[src/rtl/cotm32_pipeline_pkg.sv]
// Shared constants and types for cotm32 pipeline stage boundaries.
package cotm32_pipeline_pkg;

  localparam logic [31:0] INST_NOP = 32'h0000_0013;

  typedef enum logic [1:0] {
    EMPTY = 2'd0,
    ONE   = 2'd1,
    TWO   = 2'd2
  } pipe_occ_e;

endpackage

[src/rtl/sat_counter.sv]
// Saturating up-counter with synchronous active-high reset.
module sat_counter #(
  parameter int unsigned W = 16
) (
  input  logic         clk_i,
  input  logic         rst_i,
  input  logic         inc_i,
  output logic [W-1:0] count_o
);

  logic [W-1:0] count_q;

  always_ff @(posedge clk_i) begin
    if (rst_i) begin
      count_q <= '0;
    end else if (inc_i && (count_q != '1)) begin
      count_q <= count_q + W'(1);
    end
  end

  assign count_o = count_q;

endmodule

[src/rtl/pipe_skid_reg.sv]
// Parametrised valid/ready pipeline stage register, optional two-entry skid,
// flush with NOP injection, occupancy and saturating back-pressure counter.
module pipe_skid_reg
  import cotm32_pipeline_pkg::*;
#(
  parameter int unsigned          DATA_W   = 32,
  parameter logic [DATA_W-1:0]    NOP_DATA = DATA_W'(INST_NOP),
  parameter bit                   SKID     = 1'b1,
  parameter int unsigned          CNT_W    = 16
) (
  input  logic              i_clk,
  input  logic              i_rst,
  input  logic              i_flush,
  input  logic              i_valid,
  output logic              o_ready,
  input  logic [DATA_W-1:0] i_data,
  output logic              o_valid,
  input  logic              i_ready,
  output logic [DATA_W-1:0] o_data,
  output logic [1:0]        o_occupancy,
  output logic [CNT_W-1:0]  o_bp_cnt
);

  logic              valid_w;
  logic              ready_w;
  logic [DATA_W-1:0] data_w;
  logic [1:0]        occ_w;

  if (SKID) begin : g_skid
    pipe_occ_e         occ_q, occ_d;
    logic [DATA_W-1:0] main_q, main_d;
    logic [DATA_W-1:0] skid_q, skid_d;
    logic              ready_q;
    logic              push, pop;

    assign push = i_valid && ready_q;
    assign pop  = (occ_q != EMPTY) && i_ready;

    always_comb begin
      occ_d  = occ_q;
      main_d = main_q;
      skid_d = skid_q;
      unique case (occ_q)
        EMPTY: begin
          if (push) begin
            occ_d  = ONE;
            main_d = i_data;
          end
        end
        ONE: begin
          if (push && pop) begin
            main_d = i_data;
          end else if (push) begin
            occ_d  = TWO;
            skid_d = i_data;
          end else if (pop) begin
            occ_d  = EMPTY;
            main_d = NOP_DATA;
          end
        end
        TWO: begin
          if (pop) begin
            occ_d  = ONE;
            main_d = skid_q;
            skid_d = NOP_DATA;
          end
        end
        default: begin
          occ_d  = EMPTY;
          main_d = NOP_DATA;
          skid_d = NOP_DATA;
        end
      endcase
    end

    // ready is registered from the next state so i_ready never reaches o_ready
    always_ff @(posedge i_clk) begin
      if (i_rst || i_flush) begin
        occ_q   <= EMPTY;
        main_q  <= NOP_DATA;
        skid_q  <= NOP_DATA;
        ready_q <= 1'b1;
      end else begin
        occ_q   <= occ_d;
        main_q  <= main_d;
        skid_q  <= skid_d;
        ready_q <= (occ_d != TWO);
      end
    end

    assign valid_w = (occ_q != EMPTY);
    assign ready_w = ready_q;
    assign data_w  = main_q;
    assign occ_w   = occ_q;
  end else begin : g_single
    logic              valid_q;
    logic [DATA_W-1:0] main_q;
    logic              push, pop;

    assign ready_w = !valid_q || i_ready;
    assign push    = i_valid && ready_w;
    assign pop     = valid_q && i_ready;

    always_ff @(posedge i_clk) begin
      if (i_rst || i_flush) begin
        valid_q <= 1'b0;
        main_q  <= NOP_DATA;
      end else if (push) begin
        valid_q <= 1'b1;
        main_q  <= i_data;
      end else if (pop) begin
        valid_q <= 1'b0;
        main_q  <= NOP_DATA;
      end
    end

    assign valid_w = valid_q;
    assign data_w  = main_q;
    assign occ_w   = valid_q ? ONE : EMPTY;
  end

  sat_counter #(
    .W (CNT_W)
  ) u_bp_cnt (
    .clk_i   (i_clk),
    .rst_i   (i_rst),
    .inc_i   (valid_w && !i_ready),
    .count_o (o_bp_cnt)
  );

  assign o_valid     = valid_w;
  assign o_ready     = ready_w;
  assign o_data      = data_w;
  assign o_occupancy = occ_w;

endmodule
[config.mk]
export PLATFORM = asap7
export DESIGN_NAME = pipe_skid_reg
export DESIGN_NICKNAME = d
export VERILOG_FILES = /design/src/rtl/cotm32_pipeline_pkg.sv /design/src/rtl/sat_counter.sv /design/src/rtl/pipe_skid_reg.sv
export SDC_FILE = /design/constraint.sdc
export NUM_CORES = 1
export LEC_CHECK = 0
export BUFFER_PORTS_ARGS = -buffer_cell BUFx3_ASAP7_75t_R
export CORE_ASPECT_RATIO = 1.5
export CORE_UTILIZATION = 35
export CORNER = BC
export CTS_CLUSTER_SIZE = 30
export DETAILED_ROUTE_END_ITERATION = 10
export PLACE_DENSITY_LB_ADDON = 0.05
export SLEW_MARGIN = 20
export SYNTH_ARGS = -nofsm -noshare
export SYNTH_HDL_FRONTEND = slang
export SYNTH_SLANG_ARGS = --single-unit
[constraint.sdc]
# times in ps, capacitances in fF
create_clock -name i_clk -period 530 [get_ports i_clk]
set_input_delay 79.5 -clock i_clk [delete_from_list [all_inputs] [get_ports i_clk]]
set_output_delay 79.5 -clock i_clk [all_outputs]
set_load 2 [all_outputs]
# --- After elaboration in Yosys (flattened, before gate mapping) ---
# Cells that the tools add are included.
# Widths: inputs -> output; s select.
classes:
  add_sub_neg: 1
  eq_ne: 10
  muxes: 14
  n_bitwise: 1
  n_reduce_logical: 11
ops:
  columns: ["op", "n"]
  rows:
  - ["$mux 32", 6]
  - ["$pmux 32 s3", 2]
  - ["$add 16x1->16 const B", 1]
  - ["$ne 16x16->1 const B", 1]
  - ["$mux 2", 5]
  - ["$ne 2x2->1 const B", 5]
  - ["$reduce_and 4->1", 2]
  - ["$ne 3x3->1 const B", 2]
  - ["$pmux 2 s3", 1]
  - ["$logic_and 1x1->1", 5]
  - ["$eq 2x1->1 const B", 1]
  - ["$eq 2x2->1 const B", 1]
  - ["$logic_not 2->1", 1]
  - ["$reduce_bool 2->1", 1]
  - ["$logic_not 1->1", 1]
  - ["$logic_or 1x1->1", 1]
  - ["$not 1->1", 1]
totals:
  register_bits: 83
  input_bits: 37
  out_inout_bits: 52
  elab_cells: 42

# --- Longest topological paths before layout ---
# Gate-level depths: netlist of run 1.
depth:
  ltp_word: 7
  mapped_depth: 8

# --- By module ---
# A second synthesis of run 1 with hierarchy kept.
hier_totals:
  hier_cells: 548
  hier_area_um2: 70.246
modules_own_cells:
  columns: ["mod", "instances", "cells_per_inst", "area_each_um2", "seq_area_each_um2"]
  rows:
  - ["pipe_skid_reg", 1, 453, 57.460, 19.537]
  - ["sat_counter", 1, 95, 12.787, 4.666]

# --- Least setup slack after synthesis of run 1 ---
# No wires, ideal clock.
synth_timing:
  path_type: "in2reg"
  start: "input port i_ready"
  end: "register u_bp_cnt.count_q[10], in the netlist u_bp_cnt.count_o[10]"
  setup_ps: 15.2
  arrival_time_ps: 223.5
  t_required_ps: 514.8
  path_slack_ps: 291.3
  stages: 7
  cell_sequence: "BUFx3 -> AO21x1 -> OR3x1 -> BUFx6f -> OR4x2 -> OAI21x1 -> AND3x2"
synth_between:
  elab_chain_len: 3
synth_rtl:
  columns: ["element", "line", "rtl"]
  rows:
  - ["start, declared", "pipe_skid_reg.sv:18", "input logic i_ready,"]
  - ["$logic_not 1->1", "pipe_skid_reg.sv:127", ".inc_i (valid_w && !i_ready),"]
  - ["$logic_and 1x1->1", "pipe_skid_reg.sv:127", null]
  - ["$logic_and 1x1->1", "sat_counter.sv:16", "end else if (inc_i && (count_q != '1)) begin"]
  - ["end signal, assigned", "sat_counter.sv:17", "count_q <= count_q + W'(1);"]
  - ["end, declared", "sat_counter.sv:11", "logic [W-1:0] count_q;"]
# Every way passes these cells.
# A chain may end at the register's enable or synchronous reset.

# --- Final worst setup path of run 1 ---
layout_timing:
  start: "register g_skid.occ_q[0], in the netlist o_occupancy[0]"
  end: "register g_skid.main_q[31], in the netlist o_data[31]"
layout_between:
  elab_chain_len: 5
  elab_cells_between_ends: 13
  cone_classes: "6 x eq/ne; 2 x mux; 5 x reduce/logical"
layout_rtl:
  columns: ["element", "line", "rtl"]
  rows:
  - ["start, declared", "pipe_skid_reg.sv:30", "pipe_occ_e occ_q, occ_d;"]
  - ["start signal, assigned", "pipe_skid_reg.sv:79", "occ_q <= EMPTY;"]
  - ["start signal, assigned", "pipe_skid_reg.sv:84", "occ_q <= occ_d;"]
  - ["$reduce_bool 2->1", "pipe_skid_reg.sv:37", "assign pop = (occ_q != EMPTY) && i_ready;"]
  - ["$logic_and 1x1->1", "pipe_skid_reg.sv:37", null]
  - ["$logic_and 1x1->1", "pipe_skid_reg.sv:51", "if (push && pop) begin"]
  - ["$ne 3x3->1 (no source line) / $mux 32 (equally long branches)", null, null]
  - ["$reduce_and 4->1 (no source line) / $pmux 32 s3 (equally long branches)", null, null]
  - ["end signal, assigned", "pipe_skid_reg.sv:85", "main_q <= main_d;"]
  - ["end, declared", "pipe_skid_reg.sv:31", "logic [DATA_W-1:0] main_q, main_d;"]
# Parallel ways exist; a longest one is shown, timed or not.

==> summary.txt, run 1 <==
Synthesis
  • Syn Nets: 528
  • Avg Synthesized Cell Area: 0.121 um^2
  • Yosys reg bits: 83
  • Post-synth ARST share: 0
  • Post-synth top area cell: DFFHQNx1
  • Count of warnings emitted by yosys: 1
  • Synth Flop Type: DFFHQNx1
  • Synth top area share: 0.408
  • Mapped Area: 59.3 um^2
  • Synth top area cells: DFFHQNx1, AND3x1, OA211x2, INVx1, AND2x2
  • Synthesized instance count: 491
  • Register area share after synthesis: 0.408
  • Netlist cell types: 31

Pwr
  • P_sw: 0.000120 W
  • PD cells: 6750 mW/mm^2
  • Tot Pwr: 0.000473 W
  • Flop pwr share: 0.515
  • Switching part of the total: 0.253
  • Worst vdd ir: 1.87 mV
  • Combinational cell fraction of total power: 0.138
  • Clock Power Share: 0.346
  • Cell Int Power: 0.000353 W
  • Leakage: 47.1 nW

Routing
  • DRT Wirelength: 1340 um
  • Initial DRC Count: 84
  • Pre-antenna DRT Iters: 2
  • Antenna-violating nets left: 0
  • Routed WL per cell: 1.97 um
  • Vias post-DR: 4460
  • Vias per cell: 6.57
  • Residual DRC count: 0

Setup path
  • Critical Path Source Type: flip-flop
  • FF-to-FF End: o_data[31]
  • Critical path peak fanout: 30
  • Launching point of the worst reg2reg path: o_occupancy[0]
  • Worst path required time: 569 ps
  • Crit. End Element: flip-flop
  • Crit Path Category: reg2reg
  • Worst R2R Path Depth: 4
  • R2r setup slk: 233 ps
  • Arr. time, crit path: 336 ps

Die
  • # rows: 58
  • Die footprint: 226 um^2
  • Initial Util: 0.357
  • Die Wd: 12.6 um
  • Die Y: 17.9 um
  • # IOs: 89
  • Core area: 166 um^2

Clock network
  • Post-CTS sizing: 0
  • CTS max path bufs: 2
  • Clock root cell: BUFx4
  • TritonCTS Buffers: 9
  • Clock latency on the worst-skew pair: 47 ps
  • CTS tree: done
  • Worst-path clk slew: 19 ps
  • H-tree depth: 3
  • CTS sink count: 83
  • # Post-CTS Setup Buffers: 0
  • Hold_buf cts: 0

Placement
  • Final Wtd Congestion: 0.509
  • Placed Instance Area: 68.2 um^2
  • Port bufs: 88
  • DP HPWL: 884 um

Global routing
  • Tot GR Track Use: 0.0725
  • First-pass GRT wire length: 2110 um
  • Largest net degree at the start of global routing: 42
  • Vias in the first global route: 4268
  • GRT Residual Overflow: 0

Final layout
  • Commonest cells after routing, fill and taps aside: BUFx3, INVx1, DFFHQNx1
  • Post-route cell area: 70.0 um^2
  • FILL cells: 885
  • Area Growth Syn to Fin: 18.2%
  • Nets: 595
  • Share of layout cells above drive strength 1: 0.448
  • Most common cell after layout, fill and taps aside: BUFx3
  • Diode count: 0
  • Final core utilization: 0.423

Status
  • Status: completed

Hold path
  • Hold Crit Class: reg2reg
  • Cell count of the worst hold path: 1
  • Hold path endpoint: o_data[1]
  • Source of the worst hold timing path: o_data[1]

STA
  • Hold_ws: 36.4 ps
  • Final setup violating endpoints: 0
  • Setup Total Neg Slack: 0 ps
  • Hold Vio Cnt, Final: 0
  • Max-slew violations: 0
  • Fmax: 3370 MHz
  • Worst slew pin tran: 167 ps
  • RSZ-0062 raised after global routing: no
  • Final Skew: 3.00 ps
  • Crit share post-route: 0.560
  • Fin crit period: 297 ps
  • Max_slew headroom: 0.477

Job
  • MaxCap Viol Count: 0
==> how the worst max path moves through the flow <==
stage | startpoint | end | slack [ps] | cells after the start
2_1_floorplan | i_ready | u_bp_cnt.count_o[10] | 291 | 7
3_3_place_gp | o_occupancy[0] | o_data[16] | 233 | 4
3_5_place_dp | o_occupancy[0] | o_data[16] | 231 | 4
4_1_cts | o_occupancy[0] | o_data[31] | 235 | 4
5_1_grt | o_occupancy[0] | o_data[31] | 223 | 4
6_report | o_occupancy[0] | o_data[31] | 233 | 4
==> kinds of logic (layout without fill, tap and decap cells) <==
family,count (synthesis),count (layout),share of synthesized area
flip-flops,83,83,0.408
XOR/XNOR,5,5,0.0140
buffers and inverters,125,197,0.112
AO/OA/AOI/OAI,111,111,0.212
AND/OR/NAND/NOR,167,167,0.253
==> stage by stage <==
step | cells | worst slack, ps
6_report | 679 | 233
5_1_grt | 679 | 223
4_1_cts | 679 | 235
3_5_place_dp | 663 | 231
3_3_place_gp | 661 | 233
2_1_floorplan | 491 | 291
==> synthesized netlist by cell type (all sizes together), types with 3 or more instances <==
cell type,count
OR3,21
AOI22,3
XNOR2,5
OR2,24
AND3,60
AO22,3
OA211,34
OAI21,6
OR4,5
NAND2,7
NOR2,5
AO21,4
AND2,42
AO32,21
OA21,34
INV,89
DFFHQN,83
BUF,36
AOI21,5
==> registers in the layout, summed over array words and instances, names as in the netlist <==
signal / count
g_skid.skid_q: 32
o_data: 32
u_bp_cnt.count_o: 16
o_occupancy: 2
o_ready: 1
==> per-layer routing <==
| metal | share of wire | up-vias | wire [um] | GRT usage |
|---|---|---|---|---|
| M1 | - | 1774 | - | - |
| M4 | 0.074 | 66 | 99 | 0.0246 |
| M2 | 0.38 | 2384 | 509 | 0.151 |
| M7 | 0 | - | 0 | 0 |
| M6 | 0 | 0 | 0 | 0 |
| M5 | 0.037 | 0 | 50 | 0.0263 |
| M3 | 0.51 | 236 | 681 | 0.151 |
==> worst max-delay path, stage by stage, from the launching register on <==
cell and delay, ps:
DFFHQNx1 79, AND2x2 54, AO32x1 91, OR2x2 34, OA211x2 19
==> final cells by class <==
| type | count | area [um^2] | area share |
|---|---|---|---|
| Inverter | 89 | 3.91 | 0.0558 |
| Timing Repair Buffer | 92 | 8.31 | 0.119 |
| Multi-Input combinational cell | 283 | 28.4 | 0.405 |
| Tap cell | 116 | 3.38 | 0.0483 |
| Clock inverter | 3 | 0.219 | 0.00312 |
| Clock buffer | 13 | 1.62 | 0.0231 |
| Sequential cell | 83 | 24.2 | 0.346 |
==> power groups by stage <==
stage / logic (W) / registers (W) / clock network [W]
2_1_floorplan: 0.0000454 / 0.000252 / 0
6_report: 0.0000654 / 0.000244 / 0.000164
3_3_place_gp: 0.0000644 / 0.000253 / 0
3_5_place_dp: 0.0000660 / 0.000253 / 0
5_1_grt: 0.0000687 / 0.000244 / 0.000173
4_1_cts: 0.0000662 / 0.000244 / 0.000167
Power figures use the tool's default switching activity.
==> run 2, diff against run 1 <==
==> constraint.sdc (replaced) <==
# times in ps, capacitances in fF
create_clock -name i_clk -period 250 [get_ports i_clk]
set_input_delay 37.5 -clock i_clk [delete_from_list [all_inputs] [get_ports i_clk]]
set_output_delay 37.5 -clock i_clk [all_outputs]
set_load 2 [all_outputs]
==> run 2 against run 1 <==
  * Critical path depth shrank 1
  * Die area did not move
  * Clock power up 120%
  * Critical endpoint is now o_valid
==> summary.txt, run 2 (synthesis results as in run 1) <==
Status
  • Status: completed

Routing
  • Antenna-violating nets left: 0
  • Initial DRC Count: 118
  • Pre-antenna DRT Iters: 3
  • Vias per cell: 6.41
  • DRT Wirelength: 1370 um
  • Residual DRC count: 0
  • Routed WL per cell: 1.98 um
  • Vias post-DR: 4420

STA
  • Setup Total Neg Slack: 0 ps
  • Crit share post-route: 0.908
  • Final Skew: 2.95 ps
  • Worst slew pin tran: 79.9 ps
  • Final setup violating endpoints: 0
  • Fin crit period: 227 ps
  • Fmax: 4410 MHz
  • Max_slew headroom: 0.750
  • Fin worst setup slack: 23.1 ps
  • Max-slew violations: 0
  • RSZ-0062 raised after global routing: no
  • Hold Vio Cnt, Final: 0

Die
  • Core area: 166 um^2
  • Die footprint: 226 um^2
  • Die Wd: 12.6 um
  • Initial Util: 0.357
  • # rows: 58
  • Die Y: 17.9 um
  • # IOs: 89

Setup path
  • Arr. time, crit path: 189 ps
  • Critical Path Most Common Cell: BUFx3
  • Slowest cell delay on critical path: 56 ps
  • Critical Path Source Type: flip-flop
  • Crit-path cells: BUFx3 > NAND2x1 > BUFx3
  • R2r setup slk: 33 ps
  • Critical path peak fanout: 34
  • Crit. End Element: output pin
  • Crit Path Category: reg2out
  • CP max-delay cell: DFFHQNx1
  • CP top delay family: buffers and inverters
  • CP bufs+invs: 2
  • Worst path required time: 213 ps

Clock network
  • CTS tree: done
  • Clock latency on the worst-skew pair: 48 ps
  • TritonCTS Buffers: 9
  • Post-CTS sizing: 0
  • CTS sink count: 83
  • Clock root cell: BUFx4
  • CTS max path bufs: 2
  • H-tree depth: 3
  • Worst-path clk slew: 20 ps

Hold path
  • Hold Crit Class: in2reg

Final layout
  • Nets: 607
  • Share of layout cells above drive strength 1: 0.458
  • Diode count: 0
  • Most common cell after layout, fill and taps aside: BUFx3
  • Commonest cells after routing, fill and taps aside: BUFx3, INVx1, DFFHQNx1
  • Area Growth Syn to Fin: 19.8%

Global routing
  • Tot GR Track Use: 0.0746
  • GRT Residual Overflow: 0
  • Vias in the first global route: 4428
  • First-pass GRT wire length: 2180 um
  • Largest net degree at the start of global routing: 35

Placement
  • Port bufs: 88
  • Place WS: 29.9 ps
  • DP HPWL: 918 um
  • Final Wtd Congestion: 0.522

Pwr
  • Switching part of the total: 0.249
  • Combinational cell fraction of total power: 0.139
  • Cell Int Power: 0.000762 W
  • Leakage: 48.1 nW
  • Clock Power Share: 0.353
  • P_sw: 0.000253 W
  • Worst vdd ir: 5.50 mV
  • PD cells: 14300 mW/mm^2
  • Flop pwr share: 0.509

Job
  • MaxCap Viol Count: 0
-- run 2: cell types whose count changed in the layout (fill, tap and decap cells not counted) --
| cell | change |
|---|---|
| BUFx3 | +11 |
| BUFx4f | -1 |
| BUFx10 | -1 |
| BUFx6f | +2 |
-- run 2: final timing paths --
| path | start | to | cells after the start |
|---|---|---|---|
| max | o_occupancy[1] | o_valid | 3 |
| min | i_rst | u_bp_cnt.count_o[15] | 3 |
| max reg2reg | o_occupancy[0] | o_data[17] | 5 |
| min reg2reg | o_data[1] | o_data[1] | 1 |
-- run 2: worst reg2reg max path: stages (launching register included) --
cell and delay [ps]:
DFFHQNx1 63, BUFx3 31, AO31x2 44, AO32x1 40
OR2x2 16, OA211x2 24
-- run 2: power by group through the flow --
stage	registers [W]	clock network, W	logic (W)
6_report	0.000516	0.000358	0.000141
5_1_grt	0.000516	0.000377	0.000149
4_1_cts	0.000516	0.000364	0.000143
2_1_floorplan	0.000535	0	0.0000962
3_3_place_gp	0.000536	0	0.000142
3_5_place_dp	0.000536	0	0.000143
-- run 2: routing by layer --
layer	global-route usage	vias up	routed length, um
M1	-	1797	-
M2	0.157	2369	552
M3	0.158	197	685
M4	0.0205	57	74
M5	0.0264	0	53
M6	0	0	0
M7	0	-	0
-- run 2: stage by stage --
stage,instances,utilization,instance area [um^2],hold slack [ps],total power (W)
after detailed placement,674,0.416,69.0,35.8,0.000678
final,690,0.428,71.0,8.02,0.00102
after global routing,690,0.428,71.0,5.44,0.00104
after floorplan,491,-,59.3,32.2,0.000631
after CTS,690,0.428,71.0,6.36,0.00102
after global placement,674,0.416,69.0,35.7,0.000678
-- run 2: area by class of cell --
class	count	area (um^2)
clock buffer	12	1.66
timing repair buffer	104	9.20
fill	904	94.8
clock inverter	3	0.219
inverter	89	3.91
multi-input combinational	283	28.4
sequential	83	24.2
tap	116	3.38
-- run 2: repair_timing --
action / in CTS / in global routing
hold buffers: 1 / 0
endpoints found under the hold margin: 1 / 0
setup buffers: 0 / 0
==> run 3, diff against run 2 <==
--- a/config.mk
+++ b/config.mk
@@ -5,7 +5,9 @@
 export SDC_FILE = /design/constraint.sdc
 export NUM_CORES = 1
 export LEC_CHECK = 0
+export ABC_AREA = 1
 export BUFFER_PORTS_ARGS = -buffer_cell BUFx3_ASAP7_75t_R
+export CAP_MARGIN = 20
 export CORE_ASPECT_RATIO = 1.5
 export CORE_UTILIZATION = 35
 export CORNER = BC
==> run 3 against run 2 <==
  * Clock skew grew 0.19 ps
  * Cell count grew 7.4%
  * Highest routed layer unchanged
  * Final area grew 9.1%
  * Sequential power grew 1%
  * Largest cell class unchanged
  * Setup slack gained 16 ps
  * Non-clock buffer count grew 2
  * Sequential share of layout area shrank 2.9 points
  * Die area grew 8.1%
==> summary.txt, run 3 <==
Die
  • Initial Util: 0.355
  • Core area: 182 um^2
  • Die Y: 18.7 um
  • # rows: 61
  • # IOs: 89
  • Die footprint: 245 um^2
  • Die Wd: 13.1 um

Clock network
  • CTS max path bufs: 2
  • H-tree depth: 3
  • Post-CTS sizing: 0
  • Worst-path clk slew: 19 ps
  • TritonCTS Buffers: 9
  • CTS sink count: 83
  • Clock root cell: BUFx4
  • Hold_buf cts: 0
  • CTS tree: done
  • Clock latency on the worst-skew pair: 48 ps
  • # Post-CTS Setup Buffers: 0

Setup path
  • Critical path peak fanout: 44
  • Launching point of the worst reg2reg path: o_occupancy[0]
  • Critical Path Source Type: flip-flop
  • R2r setup slk: 39 ps
  • Crit-path cells: INVx2 > NAND2x1 > OAI21x1 > NAND2x2 > BUFx6f > AO21x1 > AND3x1
  • Slowest cell delay on critical path: 58 ps
  • Arr. time, crit path: 251 ps
  • Worst setup path start: o_occupancy[0]
  • FF-to-FF End: g_skid.skid_q[20]
  • Worst path required time: 290 ps
  • Crit. End Element: flip-flop
  • Crit Path Category: reg2reg
  • Worst R2R Path Depth: 7
  • Critical Path End: g_skid.skid_q[20]
  • CP max-delay cell: DFFHQNx1

STA
  • Hold_ws: 3.47 ps
  • Worst slew pin tran: 95.7 ps
  • Final setup violating endpoints: 0
  • Crit share post-route: 0.843
  • Fmax: 4740 MHz
  • Max_slew headroom: 0.701
  • Setup Total Neg Slack: 0 ps
  • Hold Vio Cnt, Final: 0
  • RSZ-0062 raised after global routing: no
  • Fin crit period: 211 ps
  • Final Skew: 3.14 ps
  • Max-slew violations: 0

Global routing
  • First-pass GRT wire length: 2300 um
  • Largest net degree at the start of global routing: 45
  • GRT Residual Overflow: 0
  • Vias in the first global route: 4717
  • Tot GR Track Use: 0.0751

Routing
  • M2 wire length: 512 um
  • Vias per cell: 6.21
  • Antenna-violating nets left: 0
  • M4 wire length: 114 um
  • Pre-antenna DRT Iters: 4
  • DRT Wirelength: 1450 um
  • Routed WL per cell: 1.95 um
  • Residual DRC count: 0
  • Initial DRC Count: 81
  • DR WL M3: 765 um
  • Vias post-DR: 4603

Pwr
  • Leakage: 46.9 nW
  • PD cells: 13800 mW/mm^2
  • Worst vdd ir: 5.92 mV
  • Tot Pwr: 0.00107 W

Placement
  • Final Wtd Congestion: 0.525
  • Cells after DPL: 727
  • Port bufs: 88
  • DP HPWL: 1020 um

Synthesis
  • Synth Flop Type: DFFHQNx1
  • Post-synth top area cell: DFFHQNx1
  • Count leader, synth: DFFHQNx1
  • Syn Nets: 568
  • Netlist cell types: 26
  • Synth top area share: 0.374
  • Avg Synthesized Cell Area: 0.122 um^2
  • Register area share after synthesis: 0.374
  • Count of warnings emitted by yosys: 1
  • Synthesized instance count: 531
  • Post-synth ARST share: 0
  • Yosys reg bits: 83
  • Post-synth top cells: DFFHQNx1, AO21x1, INVx1, NAND2x1, AOI21x1
  • Synth top area cells: DFFHQNx1, AO21x1, NAND2x1, AOI21x1, NOR2x1
  • Mapped Area: 64.8 um^2

Status
  • Status: completed

Final layout
  • Most common cell after layout, fill and taps aside: BUFx3
  • Share of layout cells above drive strength 1: 0.278
  • Area Growth Syn to Fin: 19.5%
  • Commonest cells after routing, fill and taps aside: BUFx3, DFFHQNx1, AO21x1
  • Post-route insts no fill: 741
  • Diode count: 0
  • Nets: 653

Job
  • MaxCap Viol Count: 0

Hold path
  • Hold Crit Class: in2reg
[run 3: changes by cell type after synthesis, moves of 10 or more]
| cell | before | now |
|---|---|---|
| AND3x1 | 59 | 41 |
| OA21x2 | 34 | 24 |
| AO21x1 | 4 | 69 |
| AOI21x1 | 5 | 43 |
| NAND3x1 | 0 | 21 |
| NOR2x1 | 5 | 42 |
| OR3x1 | 19 | 0 |
| AND2x2 | 41 | 9 |
| AO32x1 | 21 | 0 |
| OR2x2 | 23 | 0 |
| INVx1 | 88 | 68 |
| OA211x2 | 34 | 2 |
| NAND2x1 | 7 | 58 |
[run 3: cells by family (layout without fill, tap and decap cells)]
| logic type | count (synthesis) | after routing | share of synthesized area |
|---|---|---|---|
| AOI/OAI and AO/OA | 158 | 158 | 0.252 |
| xor gates and xnor gates | 4 | 4 | 0.00990 |
| buffers and inverters | 106 | 194 | 0.0912 |
| DFF | 83 | 83 | 0.374 |
| and+or+nand+nor | 180 | 180 | 0.274 |
[run 3: worst max-delay path: cells and delay by family (launching register included)]
kind                   cells  cell delay [ps]
buffers and inverters      2               47
DFF                        1               58
AOI/OAI and AO/OA          2               33
and+or+nand+nor            3               47
[run 3: worst min path at each step]
stage                         start              endpoint  slack, ps  depth (start not counted)
2_1_floorplan  u_bp_cnt.count_o[15]  u_bp_cnt.count_o[15]         35                          1
5_1_grt                       i_rst   u_bp_cnt.count_o[4]          2                          2
3_5_place_dp   u_bp_cnt.count_o[15]  u_bp_cnt.count_o[15]         36                          1
3_3_place_gp   u_bp_cnt.count_o[15]  u_bp_cnt.count_o[15]         37                          1
4_1_cts                  i_data[12]            o_data[12]          3                          3
6_report                      i_rst   u_bp_cnt.count_o[4]          3                          2
[run 3: cell type report]
class	count	area, um^2
inverters	74	3.35
repair buffers	106	9.62
clock buffers	14	1.97
well taps	122	3.56
flip-flops and latches	83	24.2
fillers	986	105
multi-input cells	342	34.7
[run 3: where the power goes]
group,switching [W],internal (W)
Combinational,0.0000911,0.0000787
Sequential,0.00000799,0.000515
Clock,0.000175,0.000203
Total,0.000274,0.000796
[run 3: per-stage QoR]
stage	setup slack [ps]	util	instance area [um^2]
floorplan	50.1	-	64.8
global placement	43.1	0.414	75.5
detailed placement	41.1	0.414	75.5
CTS	38.9	0.425	77.4
global route	28.1	0.425	77.4
finish	39.2	0.425	77.4
[run 3: per-layer routing]
layer,vias up,part of all wire,global-route usage
M4,65,0.079,0.0249
M2,2434,0.35,0.147
M5,0,0.038,0.0257
M7,-,0,0
M3,208,0.53,0.166
M1,1896,-,-
M6,0,0,0
